[src/rtl/decimating_averager.sv]
// ---------------------------------------------------------------------------
// decimating_averager
// Boxcar-averages exactly 2^OSR_LOG2 unsigned ADC samples per output word and
// presents the decimated result on a valid/ready handshake. The sub-sample
// strobe is either an internal timebase (one strobe every
// SAMPLE_COUNT >> OSR_LOG2 clocks) or the ADC's own data-valid, selected at
// run time. Results overwritten before they are consumed set a sticky overrun.
//
// Build option: define DECIMATING_AVERAGER_ROUND_EN for round-half-up
// averaging; otherwise the average is truncated.
//
// Ports:
//   clk_100mhz      system clock
//   rst_n           asynchronous active-low reset
//   enable          run; low aborts the partial window
//   use_ext_strobe  0 = internal timer strobe, 1 = data_in_valid strobe
//   data_in         unsigned ADC sample
//   data_in_valid   external sample strobe (external mode only)
//   out_data        averaged sample
//   out_valid       out_data holds an unconsumed result
//   out_ready       consumer accepts out_data when out_valid & out_ready
//   sample_trigger  one-cycle pulse on the cycle a new result is loaded
//   overrun         sticky: an unconsumed result was overwritten
//   clear_overrun   clears overrun (a simultaneous new overrun wins)
// ---------------------------------------------------------------------------
module decimating_averager #(
   parameter int unsigned DATA_W       = 12,
   parameter int unsigned OSR_LOG2     = 6,
   parameter int unsigned SAMPLE_COUNT = 33280
) (
   input  logic              clk_100mhz,
   input  logic              rst_n,
   input  logic              enable,
   input  logic              use_ext_strobe,
   input  logic [DATA_W-1:0] data_in,
   input  logic              data_in_valid,
   output logic [DATA_W-1:0] out_data,
   output logic              out_valid,
   input  logic              out_ready,
   output logic              sample_trigger,
   output logic              overrun,
   input  logic              clear_overrun
);

   // Accumulator holds 2^OSR_LOG2 full-scale samples without overflow.
   localparam int unsigned ACC_W  = DATA_W + OSR_LOG2;
   localparam int unsigned PERIOD = SAMPLE_COUNT >> OSR_LOG2;
   localparam int unsigned TMR_W  = (PERIOD > 1) ? $clog2(PERIOD) : 1;

   localparam logic [TMR_W-1:0]    TMR_LAST = TMR_W'(PERIOD - 1);
   localparam logic [OSR_LOG2-1:0] SUB_LAST = '1;

`ifdef DECIMATING_AVERAGER_ROUND_EN
   // Half an LSB of the output; the sum plus bias still fits in ACC_W bits.
   localparam logic [ACC_W-1:0] ROUND_BIAS = ACC_W'(1) << (OSR_LOG2 - 1);
`endif

   logic [ACC_W-1:0]    acc_q;
   logic [ACC_W-1:0]    acc_d;
   logic [OSR_LOG2-1:0] sub_q;
   logic [OSR_LOG2-1:0] sub_d;
   logic [TMR_W-1:0]    tmr_q;
   logic [TMR_W-1:0]    tmr_d;
   logic                mode_q;
   logic [DATA_W-1:0]   data_d;
   logic                valid_d;
   logic                trig_d;
   logic                ovr_d;

   logic                abort_c;
   logic                strobe_c;
   logic                take_c;
   logic                load_c;
   logic [ACC_W-1:0]    sum_c;
   logic [ACC_W-1:0]    res_c;

   // Next-state logic for the window, timebase and output handshake.
   always_comb begin
      acc_d   = acc_q;
      sub_d   = sub_q;
      tmr_d   = tmr_q;
      data_d  = out_data;
      valid_d = out_valid && !out_ready;
      trig_d  = 1'b0;
      ovr_d   = overrun;

      // A mode change is treated exactly like enable low for one cycle.
      abort_c  = !enable || (use_ext_strobe != mode_q);
      strobe_c = use_ext_strobe ? data_in_valid : (tmr_q == TMR_LAST);
      take_c   = strobe_c && !abort_c;
      load_c   = take_c && (sub_q == SUB_LAST);
      sum_c    = acc_q + ACC_W'(data_in);
`ifdef DECIMATING_AVERAGER_ROUND_EN
      res_c    = sum_c + ROUND_BIAS;
`else
      res_c    = sum_c;
`endif

      // Timebase runs only in internal mode while not aborted.
      if (abort_c || use_ext_strobe) begin
         tmr_d = '0;
      end else if (tmr_q == TMR_LAST) begin
         tmr_d = '0;
      end else begin
         tmr_d = tmr_q + TMR_W'(1);
      end

      if (abort_c || load_c) begin
         acc_d = '0;
         sub_d = '0;
      end else if (take_c) begin
         acc_d = sum_c;
         sub_d = sub_q + OSR_LOG2'(1);
      end

      if (load_c) begin
         data_d  = DATA_W'(res_c >> OSR_LOG2);
         valid_d = 1'b1;
         trig_d  = 1'b1;
      end

      // Overwrite of an unconsumed result sets overrun; set beats clear.
      if (load_c && out_valid && !out_ready) begin
         ovr_d = 1'b1;
      end else if (clear_overrun) begin
         ovr_d = 1'b0;
      end
   end

   // State and output registers.
   always_ff @(posedge clk_100mhz or negedge rst_n) begin
      if (!rst_n) begin
         acc_q          <= '0;
         sub_q          <= '0;
         tmr_q          <= '0;
         mode_q         <= 1'b0;
         out_data       <= '0;
         out_valid      <= 1'b0;
         sample_trigger <= 1'b0;
         overrun        <= 1'b0;
      end else begin
         acc_q          <= acc_d;
         sub_q          <= sub_d;
         tmr_q          <= tmr_d;
         mode_q         <= use_ext_strobe;
         out_data       <= data_d;
         out_valid      <= valid_d;
         sample_trigger <= trig_d;
         overrun        <= ovr_d;
      end
   end

endmodule
[config.mk]
export PLATFORM = asap7
export DESIGN_NAME = decimating_averager
export DESIGN_NICKNAME = d
export VERILOG_FILES = /design/src/rtl/decimating_averager.sv
export SDC_FILE = /design/constraint.sdc
export NUM_CORES = 1
export LEC_CHECK = 0
export ABC_AREA = 1
export BUFFER_PORTS_ARGS = -buffer_cell BUFx2_ASAP7_75t_R
export CAP_MARGIN = 20
export CORE_MARGIN = 1
export CORE_UTILIZATION = 30
export CORNER = BC
export CTS_BUF_LIST = BUFx8_ASAP7_75t_R
export CTS_CLUSTER_DIAMETER = 8
export DETAILED_ROUTE_END_ITERATION = 10
export GPL_TIMING_DRIVEN = 0
export SYNTH_ARGS = -nofsm -noshare
export SYNTH_HDL_FRONTEND = slang
export SYNTH_SLANG_ARGS = --single-unit
[constraint.sdc]
# times in ps, capacitances in fF
create_clock -name clk_100mhz -period 370 [get_ports clk_100mhz]
set_clock_uncertainty 15 [all_clocks]
set_input_delay 55.5 -clock clk_100mhz [delete_from_list [all_inputs] [get_ports clk_100mhz]]
set_output_delay 55.5 -clock clk_100mhz [all_outputs]
set_load 5 [all_outputs]
# [Word level (Yosys, flattened, before mapping)]
# Cells that the tools add are included.
[totals] register_bits=50 latch_bits=0 ram_bits=0 romBits=0 out_inout_bits=15 mem_count=0
[classes] n_addsub=3 mul=0 div=0 magnitude_cmp=0 eq_ne=3 shifts=0 n_mux=11 n_bitwise=0 reduce_logical=13
[op_table] operator="18-bit two-way mux" n=2
[op_table] operator="10-bit two-way mux" n=2
[op_table] operator="18-bit by 12-bit adder with 18-bit output" n=1
[op_table] operator="6-bit two-way mux" n=2
[op_table] operator="10-bit by 1-bit adder with 10-bit output (second input constant)" n=1
[op_table] operator="10-bit equality test (second input constant)" n=1
[op_table] operator="6-bit by 1-bit adder with 6-bit output (second input constant)" n=1
[op_table] operator="6-bit equality test (second input constant)" n=1
[op_table] operator="1-bit logical AND" n=5
[op_table] operator="1-bit two-way mux" n=5
[op_table] operator="2-bit nonzero test" n=2
[op_table] operator="1-bit logical NOT" n=3
[op_table] operator="1-bit logical OR" n=3
[op_table] operator="1-bit inequality test" n=1

# [Longest topological paths before layout]
# Gate-level depths: netlist of run 1.
[logic_depth] depth_word=8 depth_mapped=13 ltp_nobuf=13

# [Worst setup path before layout of run 1]
# Ideal clock, no wire load.
[synth_timing] path_kind="input -> register" startpoint="input data_in[0]" endpoint="register acc_q[16]" setup_time_ps=15.6 t_arrival_ps=203.3 required_ps=339.4 setup_slack_ps=136.1 stages=10 path_cell_list="NAND2x1 INVx1 FAx1 INVx1 NAND2x1 AOI21x1 NAND3x1 AOI21x1 XOR2x2 OAI22x1"
[synth_between] elab_chain_cells=3
[synth_lines] item="start, declared" line="35" text="input logic [DATA_W-1:0] data_in,"
[synth_lines] item="18-bit by 12-bit adder with 18-bit output" line="92" text="sum_c = acc_q + ACC_W'(data_in);"
[synth_lines] item="18-bit two-way mux" line="111" text="end else if (take_c) begin"
[synth_lines] item="18-bit two-way mux" line="108" text="if (abort_c || load_c) begin"
[synth_lines] item="end signal, assigned" line="133" text="acc_q <= '0;"
[synth_lines] item="end signal, assigned" line="142" text="acc_q <= acc_d;"
[synth_lines] item="end, declared" line="58" text="logic [ACC_W-1:0] acc_q;"
# No other way between the ends. The select of a mux whose other input is x is not followed.
# A chain may end at the register's enable or synchronous reset.

# [Worst setup path in the final report of run 1]
[layout_timing] startpoint="register acc_q[0]" endpoint="register out_data[10]"
[layout_between] elab_chain_cells=1
[layout_lines] item="18-bit by 12-bit adder with 18-bit output" line="92"
[layout_lines] item="end signal, assigned" line="146" text="out_data <= data_d;"
[layout_lines] item="end, declared" line="37" text="output logic [DATA_W-1:0] out_data,"
# No other way between the ends.

==> out/results.ini, run 1 <==
[timing]
finalSetupViolCount=0
timing_max_transition_violations_final=0
final_period_minus_worst_setup_slack_ps=250
worst_slew_pin_slew_ps=186
rsz0062_at_grt=false
fin_crit_sh_pct=67.6
report.final.hold_viol_count=0
fmax_ghz=4.00
setup-tns-final_ps=0
timing.max_slew.rel_slack_pct=41.8

[clocking]
worst_setup_hold_path_clk_slew_ps=16
clock_tree_from_tritoncts=done
clkLatencyLatePin_ps=39
postCtsResizedCells=0
cts_buffer_depth=2
cts.htree.levels=2
cts_num_sinks=50
post-cts-setup-buffers=0
hold_buffers=0
number_of_cts_inserted_buffers=5
cts-root-buf=BUFx8_ASAP7_75t_R

[layout]
final_core_utilization_pct=35.2
areaGrowthSynthToFinish_pct=15.9
drive_above_1_share_pct=24.4
final.fill_count=858
layout.nets=510
number_of_diodes_added_for_antenna_fixing=0

[drt]
ant_nets=0
initial_drt_pass_iterations=4
drt-m2-wl_um=368
detail_route.drc_violations=0
number_of_design_rule_violations_left_by_the_first_detailed_router_iteration=54
postRouteWirelength_um=908
avgRoutedWirePerCell_um=1.54
detailroute.wirelength.m3_um=455
m4RoutedLength_um=55
number_of_vias_per_cell=5.57
vias=3283
route.top_layer_used=M5

[setup_path]
critical_path.startpoint=acc_q[0]
end_kind=flip-flop
critical_path_buf_inv_count=3
timing.critical_path.max_delay_family=simple AND/OR/NAND/NOR gates
start_kind=flip-flop
criticalPathCategory=reg -> reg
cell_repeated_most_along_the_worst_path=INVx1_ASAP7_75t_R
timing.rr.start=acc_q[0]
path_cells=INVx1 > NAND2x1 > INVx1 > FAx1 > INVx1 > NAND2x1 > AOI21x1 > NAND3x1 > AOI21x1 > XOR2x2 > OAI21x1
critical_path.slowest_cell=DFFASRHQNx1_ASAP7_75t_R
critPathRequiredTime_ps=379
critical_path.max_stage_delay_ps=40
crit_arrival_ps=259
max_fo_critical_path=5

[global_route]
grt_pass1_wl_um=1510
grt_start_max_net_pins=51
grt_usage_pct=5.01
grt.overflow.total=0
grt_pass1_vias=3217

[synth]
syn_avg_cell_area_um2=0.133
ys_dominant_reg_cell=DFFASRHQNx1_ASAP7_75t_R
synth_simple_gate_area_share_pct=26.7
synth-compound-area-share_pct=19.0
syn_inst=401
ys_ff_latch=50
async_flop_share_pct=100
ys_warn_count=1
netlist_area_um2=53.4
combinational_family_with_the_most_area_after_synthesis=simple AND/OR/NAND/NOR gates
synthDistinctLibCells=31
synth_xor_area_share_pct=9.31
synth.yosys.seq_area_share_pct=35.5
synth-adder-area-share_pct=0.382

[pwr]
power_leakage_nw=33.1
power-per-cell-area_nw_per_um2=6240
vdd_drop_max_mv=1.86

[outcome]
outcome=finished, final reports clean

[die]
die_y_um=15.3
core.rowCount=49
coreArea_um2=176
num_io_pins=34
initial_core_util_pct=30.4
chipWidth_um=15.3
die_area_um2=235

[hold_path]
worstHoldStart=use_ext_strobe
min_path_type=in -> reg

[placed_design]
finalWeightedCongestion=0.523
place_hpwl_um=722
port_buffer_count=33

[run]
cap_violations=0

registers in the layout, indices dropped and copies added (netlist names):
name,cells
mode_q,1
sample_trigger,1
tmr_q,10
overrun,1
sub_q,6
out_valid,1
out_data,12
acc_q,18
stage by stage:
stage                     instance area [um^2]  hold WS (ps)  setup slack (ps)  total power, mW  std cells
after floorplan                           55.5          22.8               136            0.234        450
after global placement                    60.8          24.1               105            0.253        581
after detailed placement                  60.8          24.1               102            0.254        581
after CTS                                 61.9          5.40               120            0.392        589
after global routing                      61.9          4.11               106            0.402        589
final                                     61.9          5.44               120            0.386        589
placed cells by master, fill, tap and decap left out, drive strengths merged, types with 2 or more instances in the layout:
cell type,instances
INV,86
OA21,4
AOI21,29
TIEHI,50
XOR2,21
OR2,3
NAND2,75
AO21,2
OAI22,12
DFFASRHQN,50
AND3,11
BUF,44
AND2,10
OAI21,37
NAND3,4
NOR2,38
XNOR2,10
report_power, final:
part,total [mW],leakage [nW],internal (mW),switching (mW)
registers,0.134,5.04,0.125,0.00892
clock network,0.137,0.892,0.0652,0.0713
logic,0.116,27.2,0.0456,0.0702
path summary, 6_finish.rpt:
kind                           endpoint  slack, ps  cells after the start
setup / recovery           out_data[10]        120                     11
hold / removal                   mode_q          5                      1
setup reg to reg           out_data[10]        120                     11
hold reg to reg                sub_q[5]         25                      1
max in group asynchronous   out_data[1]        270                      1
min in group asynchronous     out_valid         31                      1
routing by layer:
| layer | track usage, % | vias up |
|---|---|---|
| M4 | 1.38 | 24 |
| M3 | 10.3 | 88 |
| M6 | 0 | 0 |
| M1 | - | 1359 |
| M2 | 11.1 | 1812 |
| M5 | 1.59 | 0 |
| M7 | 0 | - |
synth_stat cells (2+ instances only):
master	count	area share, %
INVx1_ASAP7_75t_R	77	6.3
OR2x2_ASAP7_75t_R	3	0.49
INVx2_ASAP7_75t_R	3	0.33
XOR2x2_ASAP7_75t_R	21	6.3
OAI22x1_ASAP7_75t_R	12	3.3
BUFx6f_ASAP7_75t_R	3	0.82
NAND2x1_ASAP7_75t_R	65	11
AND3x1_ASAP7_75t_R	8	1.3
AND3x4_ASAP7_75t_R	2	0.76
OA21x2_ASAP7_75t_R	4	0.76
BUFx12f_ASAP7_75t_R	2	0.98
NAND2x2_ASAP7_75t_R	10	2.7
INVx3_ASAP7_75t_R	2	0.27
AO21x1_ASAP7_75t_R	2	0.33
XNOR2x2_ASAP7_75t_R	10	3.0
NOR2x1_ASAP7_75t_R	33	5.4
AND2x2_ASAP7_75t_R	10	1.6
AOI21x1_ASAP7_75t_R	29	6.3
OAI21x1_ASAP7_75t_R	37	8.1
NOR2x2_ASAP7_75t_R	5	1.4
DFFASRHQNx1_ASAP7_75t_R	50	35
NAND3x1_ASAP7_75t_R	4	1.2
final cells by class:
class	count	area, um^2	area share (%)
flip-flops and latches	50	19.0	30.6
repair buffers	33	2.41	3.89
inverters	83	3.78	6.10
tie cells	50	2.19	3.53
well taps	98	2.86	4.62
clock buffers	5	0.875	1.41
multi-input cells	261	29.6	47.8
plain buffers	6	1.04	1.67
clock inverters	3	0.204	0.330
cell families (layout without fill, tap and decap cells):
family	after synthesis	after routing
adders and majority gates	1	1
buffers and inverters	89	130
xor gates and xnor gates	31	31
AOI/OAI and AO/OA	85	85
and+or+nand+nor	144	144
other	1	50
DFF	50	50
(Power assumes the default switching activity.)
==> run 2, diff against run 1 <==
==> constraint.sdc (replaced) <==
# times in ps, capacitances in fF
create_clock -name clk_100mhz -period 240 [get_ports clk_100mhz]
set_clock_uncertainty 15 [all_clocks]
set_input_delay 36 -clock clk_100mhz [delete_from_list [all_inputs] [get_ports clk_100mhz]]
set_output_delay 36 -clock clk_100mhz [all_outputs]
set_load 5 [all_outputs]
==> run 2 against run 1 <==
  * Sequential power increased by 54%
  * Global-route usage increased by 0.063 points
  * Largest cell class unchanged
  * Non-clock buffer count increased by 14
  * Worst hold slack got worse by 3.3 ps
  * Design area increased by 2.1%
  * Die area unchanged
==> out/results.ini, run 2 (same netlist as run 1, synthesis figures left out) <==
[hold_path]
min_delay_path_depth=3  ; was 1
min_path_type=in -> reg  ; unchanged
worstHoldStart=out_ready  ; was use_ext_strobe
holdPathEnd=overrun  ; was mode_q

[die]
die_area_um2=235  ; unchanged
chipWidth_um=15.3  ; unchanged
core.rowCount=49  ; unchanged
num_io_pins=34  ; unchanged
initial_core_util_pct=30.4  ; unchanged
die_y_um=15.3  ; unchanged
coreArea_um2=176  ; unchanged

[global_route]
grt.m4_usage_pct=1.33  ; was 1.38%
grt_pass1_wl_um=1530  ; was 1510 um
global_route_m3_utilization_pct=10.4  ; was 10.3%
grt.overflow.total=0  ; unchanged
grt_usage_pct=5.08  ; was 5.01%
global_route.usage.m2_pct=11.4  ; was 11.1%
grt_most_used_layer=M2  ; unchanged
grt_pass1_vias=3267  ; was 3217
grt_start_max_net_pins=51  ; unchanged

[timing]
timing_max_transition_violations_final=0  ; unchanged
setup-tns-final_ps=0  ; unchanged
worst_slew_pin_slew_ps=186  ; about the same
fmax_ghz=4.31  ; was 4.00 GHz
setup_ws_ps=7.76  ; was 120 ps
final_period_minus_worst_setup_slack_ps=232  ; was 250 ps
report.final.hold_viol_count=0  ; unchanged
fin_crit_sh_pct=96.8  ; was 67.6%
worst_hold_slack_ps=2.18  ; was 5.44 ps
timing.max_slew.rel_slack_pct=41.9  ; was 41.8%
finalSetupViolCount=0  ; unchanged

[outcome]
outcome=finished, final reports clean  ; unchanged

[setup_path]
critical_path.max_stage_delay_ps=43  ; was 40 ps
criticalPathCategory=reg -> reg  ; unchanged
timing.critical_path.max_delay_family=compound AO/OA/AOI/OAI gates  ; was simple AND/OR/NAND/NOR gates
r2r-end=acc_q[10]  ; was out_data[10]
max_fo_critical_path=3  ; was 5
critical_path_buf_inv_count=4  ; was 3
r2r.worst_path.cells=12  ; was 11
critical_path.slowest_cell=DFFASRHQNx1_ASAP7_75t_R  ; unchanged
start_kind=flip-flop  ; unchanged
timing.rr.start=acc_q[0]  ; unchanged
critPathRequiredTime_ps=249  ; was 379 ps
path_cells=INVx2 > NAND2x2 > INVx2 > FAx1 > INVx1 > NAND2x1 > AOI21x1 > BUFx6f > AOI21x1 > OAI21x1 > XOR2x2 > OAI22x1  ; was INVx1 > NAND2x1 > INVx1 > FAx1 > INVx1 > NAND2x1 > AOI21x1 > NAND3x1 > AOI21x1 > XOR2x2 > OAI21x1
end_kind=flip-flop  ; unchanged
crit_arrival_ps=241  ; was 259 ps
critical_path.startpoint=acc_q[0]  ; unchanged
regToRegSetupSlack_ps=8  ; was 120 ps

[layout]
final_non_filler_cell_area_um2=63.2  ; was 61.9 um^2
final_core_utilization_pct=35.9  ; was 35.2%
largest_registers=acc_q: 18 flops, out_data: 12 flops, tmr_q: 10 flops  ; unchanged
number_of_diodes_added_for_antenna_fixing=0  ; unchanged
largest_register_ffs=18  ; unchanged
layout_commonest_cell=INVx1_ASAP7_75t_R  ; unchanged
final-seq-area_um2=19.0  ; unchanged
layout.nets=524  ; was 510
finalNonFillerCells=603  ; was 589
areaGrowthSynthToFinish_pct=18.3  ; was 15.9%
max_flop_register=acc_q  ; unchanged
multiInputGateArea_um2=29.6  ; about the same
drive_above_1_share_pct=27.1  ; was 24.4%
mostFrequentLayoutCells=76 x INVx1_ASAP7_75t_R, 64 x NAND2x1_ASAP7_75t_R, 50 x DFFASRHQNx1_ASAP7_75t_R, 50 x TIEHIx1_ASAP7_75t_R, 39 x BUFx2_ASAP7_75t_R  ; was 78 x INVx1_ASAP7_75t_R, 65 x NAND2x1_ASAP7_75t_R, 50 x DFFASRHQNx1_ASAP7_75t_R, 50 x TIEHIx1_ASAP7_75t_R, 37 x OAI21x1_ASAP7_75t_R
final.fill_count=865  ; was 858

[clocking]
number_of_cts_inserted_buffers=5  ; unchanged
cts_buffer_depth=2  ; unchanged
cts.htree.levels=2  ; unchanged
cts_num_sinks=50  ; unchanged
worst_setup_hold_path_clk_slew_ps=16  ; about the same
cts-root-buf=BUFx8_ASAP7_75t_R  ; unchanged
clkLatencyLatePin_ps=39  ; about the same
clock_tree_from_tritoncts=done  ; unchanged

[drt]
initial_drt_pass_iterations=4  ; unchanged
postRouteWirelength_um=928  ; was 908 um
vias=3362  ; was 3283
avgRoutedWirePerCell_um=1.54  ; about the same
number_of_design_rule_violations_left_by_the_first_detailed_router_iteration=42  ; was 54
detail_route.drc_violations=0  ; unchanged
drt-m2-wl_um=376  ; was 368 um
number_of_vias_per_cell=5.58  ; was 5.57
detailroute.wirelength.m3_um=468  ; was 455 um
ant_nets=0  ; unchanged
m4RoutedLength_um=56  ; was 55 um

[pwr]
vdd_drop_max_mv=2.87  ; was 1.86 mV
power-per-cell-area_nw_per_um2=9550  ; was 6240 nW/um^2
fin_total_pwr_mw=0.603  ; was 0.386 mW
power_leakage_nw=34.6  ; was 33.1 nW

[run]
cap_violations=0  ; unchanged

[placed_design]
placement.setup.worst_slack_ps=-8.56  ; was 102 ps
dp.cells=581  ; unchanged
port_buffer_count=33  ; unchanged
postPlaceCellArea_um2=60.8  ; unchanged
place_hpwl_um=722  ; unchanged
finalWeightedCongestion=0.523  ; unchanged

==> run 2: timing repair <==
item                                    in CTS  in global routing
endpoints found under the hold margin        3                  0
resized for setup                            2                  1
pin swaps                                    4                  6
hold buffers                                 5                  0
gates cloned                                 0                  0
endpoints found under the setup margin       5                 11
setup buffers                                4                  5
==> run 2: worst reg2reg max path, stage delays in order (launching register included) <==
cell                     delay [ps]
DFFASRHQNx1_ASAP7_75t_R          43
INVx2_ASAP7_75t_R                 9
NAND2x2_ASAP7_75t_R              12
INVx2_ASAP7_75t_R                 9
FAx1_ASAP7_75t_R                 21
INVx1_ASAP7_75t_R                11
NAND2x1_ASAP7_75t_R              10
AOI21x1_ASAP7_75t_R              15
BUFx6f_ASAP7_75t_R               17
AOI21x1_ASAP7_75t_R              12
OAI21x1_ASAP7_75t_R              11
XOR2x2_ASAP7_75t_R               23
OAI22x1_ASAP7_75t_R               9
==> run 2: layout make-up <==
| type | count | share of cell area [%] |
|---|---|---|
| multi-input cells | 261 | 46.9 |
| flip-flops and latches | 50 | 30.0 |
| inverters | 83 | 6.02 |
| repair buffers | 47 | 5.72 |
| well taps | 98 | 4.52 |
| tie cells | 50 | 3.46 |
| plain buffers | 6 | 1.64 |
| clock buffers | 5 | 1.38 |
| clock inverters | 3 | 0.323 |
==> run 2: report_power, final <==
group          leakage (nW)  switching, mW  internal, mW
clock network         0.892          0.110         0.101
registers              5.04         0.0137         0.193
logic                  28.7          0.110        0.0755
total                  34.6          0.234         0.369
==> run 2: worst max-delay path by stage <==
stage                     slack, ps  cells after the start           end
final                             8                     12     acc_q[10]
after global routing             -1                     12     acc_q[10]
after CTS                      0.09                     12     acc_q[10]
after detailed placement         -9                     11  out_data[10]
after global placement           -5                     11     acc_q[16]
after floorplan                  12                     11     acc_q[16]
==> run 2: per-layer routing <==
layer  vias to the layer above  part of all wire, %
M4                          21                  6.0
M2                        1861                   41
M5                           2                  2.8
M6                           0                    0
M1                        1387                    -
M3                          91                   50
M7                           -                    0
==> run 3, diff against run 2 <==
==> constraint.sdc (replaced) <==
# times in ps, capacitances in fF
create_clock -name clk_100mhz -period 240 [get_ports clk_100mhz]
set_clock_uncertainty 15 [all_clocks]
set_input_delay 12 -clock clk_100mhz [delete_from_list [all_inputs] [get_ports clk_100mhz]]
set_output_delay 12 -clock clk_100mhz [all_outputs]
set_load 5 [all_outputs]
==> run 3 against run 2 <==
  * The flow now finishes with violations (negative hold slack)
  * Global-route usage rose by 0.078 points
  * Non-clock buffer count increased by 13
  * Clock power hardly changed
  * Fmax hardly changed
  * Routed wire length up 0.65%
  * Critical endpoint is now overrun
==> out/results.ini, run 3 (same netlist as run 1, synthesis figures left out) <==
[outcome]
outcome=complete, but fails checks  ; was finished, final reports clean
failed_checks=negative hold slack

[placed_design]
dp.cells=581  ; unchanged
finalWeightedCongestion=0.523  ; unchanged
port_buffer_count=33  ; unchanged
placement.setup.worst_slack_ps=-6.40  ; was -8.56 ps
place_hpwl_um=722  ; unchanged

[setup_path]
criticalPathCategory=reg -> reg  ; unchanged
path_cells=INVx3 > NOR2x2 > AND5x2 > AOI21x1 > NOR2x2 > NAND2x2 > BUFx12f > OAI22x1 > BUFx2  ; was INVx2 > NAND2x2 > INVx2 > FAx1 > INVx1 > NAND2x1 > AOI21x1 > BUFx6f > AOI21x1 > OAI21x1 > XOR2x2 > OAI22x1
start_kind=flip-flop  ; unchanged
end_kind=flip-flop  ; unchanged
cp.depth=9  ; was 12
timing.critical_path.max_delay_family=simple AND/OR/NAND/NOR gates  ; was compound AO/OA/AOI/OAI gates
regToRegSetupSlack_ps=8  ; about the same
r2r.worst_path.cells=9  ; was 12
critical_path_buf_inv_count=3  ; was 4
crit_arrival_ps=242  ; was 241 ps
max_fo_critical_path=10  ; was 3
critical_path.max_stage_delay_ps=49  ; was 43 ps
critical_path.slowest_cell=DFFASRHQNx1_ASAP7_75t_R  ; unchanged
r2r-end=overrun  ; was acc_q[10]
timing.rr.start=tmr_q[6]  ; was acc_q[0]
critPathRequiredTime_ps=250  ; was 249 ps
cell_repeated_most_along_the_worst_path=NOR2x2_ASAP7_75t_R

[timing]
worst_slew_pin_slew_ps=192  ; was 186 ps
timing.max_slew.rel_slack_pct=39.9  ; was 41.9%
report.final.hold_viol_count=1  ; was 0
setup_ws_ps=7.60  ; was 7.76 ps
finalSetupViolCount=0  ; unchanged
timing_max_transition_violations_final=0  ; unchanged
worst_hold_slack_ps=-0.155  ; was 2.18 ps
setup-tns-final_ps=0  ; unchanged
fmax_ghz=4.30  ; was 4.31 GHz
final_period_minus_worst_setup_slack_ps=232  ; about the same
fin_crit_sh_pct=96.8  ; about the same

[die]
core.rowCount=49  ; unchanged
die_area_um2=235  ; unchanged
initial_core_util_pct=30.4  ; unchanged
chipWidth_um=15.3  ; unchanged
num_io_pins=34  ; unchanged
die_y_um=15.3  ; unchanged
coreArea_um2=176  ; unchanged

[drt]
detail_route.drc_violations=0  ; unchanged
m4RoutedLength_um=57  ; was 56 um
initial_drt_pass_iterations=4  ; unchanged
ant_nets=0  ; unchanged
number_of_design_rule_violations_left_by_the_first_detailed_router_iteration=45  ; was 42
detailroute.wirelength.m3_um=470  ; was 468 um
drt-m2-wl_um=377  ; was 376 um
vias=3417  ; was 3362
postRouteWirelength_um=934  ; was 928 um
avgRoutedWirePerCell_um=1.52  ; was 1.54 um
number_of_vias_per_cell=5.55  ; was 5.58

[clocking]
cts_buffer_depth=2  ; unchanged
cts.htree.levels=2  ; unchanged
number_of_cts_inserted_buffers=5  ; unchanged
clock_tree_from_tritoncts=done  ; unchanged
worst_setup_hold_path_clk_slew_ps=15  ; was 16 ps
cts_num_sinks=50  ; unchanged
cts-root-buf=BUFx8_ASAP7_75t_R  ; unchanged
clkLatencyLatePin_ps=39  ; about the same

[pwr]
vdd_drop_max_mv=2.90  ; was 2.87 mV
power-per-cell-area_nw_per_um2=9470  ; was 9550 nW/um^2
power_leakage_nw=35.4  ; was 34.6 nW

[global_route]
grt_start_max_net_pins=51  ; unchanged
grt.overflow.total=0  ; unchanged
grt_pass1_vias=3328  ; was 3267
grt_pass1_wl_um=1560  ; was 1530 um
grt_usage_pct=5.16  ; was 5.08%

[run]
cap_violations=0  ; unchanged

[layout]
max_flop_register=acc_q  ; unchanged
largest_register_ffs=18  ; unchanged
drive_above_1_share_pct=29.2  ; was 27.1%
layout_commonest_cell=INVx1_ASAP7_75t_R  ; unchanged
largest_registers=acc_q: 18 flops, out_data: 12 flops, tmr_q: 10 flops  ; unchanged
final.fill_count=865  ; unchanged
mostFrequentLayoutCells=75 x INVx1_ASAP7_75t_R, 64 x NAND2x1_ASAP7_75t_R, 51 x BUFx2_ASAP7_75t_R  ; was 76 x INVx1_ASAP7_75t_R, 64 x NAND2x1_ASAP7_75t_R, 50 x DFFASRHQNx1_ASAP7_75t_R, 50 x TIEHIx1_ASAP7_75t_R, 39 x BUFx2_ASAP7_75t_R
number_of_diodes_added_for_antenna_fixing=0  ; unchanged
layout.nets=537  ; was 524
areaGrowthSynthToFinish_pct=20.2  ; was 18.3%
finalNonFillerCells=616  ; was 603

[hold_path]
min_path_type=in -> async  ; was in -> reg

## run 3: layout make-up
| class | instances | area [um^2] | area share, % |
|---|---|---|---|
| multi-input combinational | 261 | 29.6 | 46.2 |
| sequential | 50 | 19.0 | 29.5 |
| timing repair buffer | 60 | 4.58 | 7.14 |
| inverter | 83 | 3.82 | 5.95 |
| tap | 98 | 2.86 | 4.45 |
| tie | 50 | 2.19 | 3.41 |
| buffer | 6 | 1.04 | 1.61 |
| clock buffer | 5 | 0.875 | 1.36 |
| clock inverter | 3 | 0.204 | 0.318 |
## run 3: layer usage
metal  up-vias  global-route usage, %  share of wire [%]
M1        1413                      -                  -
M7           -                      0                  0
M2        1881                   11.5                 40
M4          23                   1.29                6.1
M6           0                      0                  0
M5           2                   1.63                3.0
M3          98                   10.6                 50
## run 3: timing repair
action / CTS / global route
pin swaps: 4 / 13
endpoints found under the hold margin: 35 / 0
gates cloned: 0 / 0
hold buffers: 17 / 0
gates resized for setup: 2 / 2
setup buffers: 4 / 6
setup endpoints to repair: 5 / 12
## run 3: power by group
group	internal [mW]	total [mW]	switching, mW
clock	0.101	0.211	0.110
sequential	0.193	0.207	0.0138
combinational	0.0787	0.190	0.111
total	0.372	0.608	0.236
## run 3: per-stage QoR
step	utilization [%]	power, mW	instance area, um^2
floorplan	-	0.361	55.5
global placement	34.6	0.389	60.8
detailed placement	34.6	0.391	60.8
CTS	36.2	0.612	63.6
global route	36.5	0.632	64.2
finish	36.5	0.608	64.2
## run 3: worst max-delay path by stage
stage	endpoint	start	slack, ps
after CTS	acc_q[10]	acc_q[0]	0.1
after global routing	out_data[11]	acc_q[0]	-1
final	overrun	tmr_q[6]	8
after floorplan	acc_q[16]	acc_q[0]	12
after global placement	acc_q[16]	acc_q[0]	-3
after detailed placement	out_data[10]	acc_q[0]	-6
## run 3: worst register-to-register path, stage delays in order (launching register included)
cell and delay, ps:
DFFASRHQNx1_ASAP7_75t_R 49, INVx3_ASAP7_75t_R 11, NOR2x2_ASAP7_75t_R 8, AND5x2_ASAP7_75t_R 28
AOI21x1_ASAP7_75t_R 14, NOR2x2_ASAP7_75t_R 18, NAND2x2_ASAP7_75t_R 23, BUFx12f_ASAP7_75t_R 28
OAI22x1_ASAP7_75t_R 11, BUFx2_ASAP7_75t_R 15
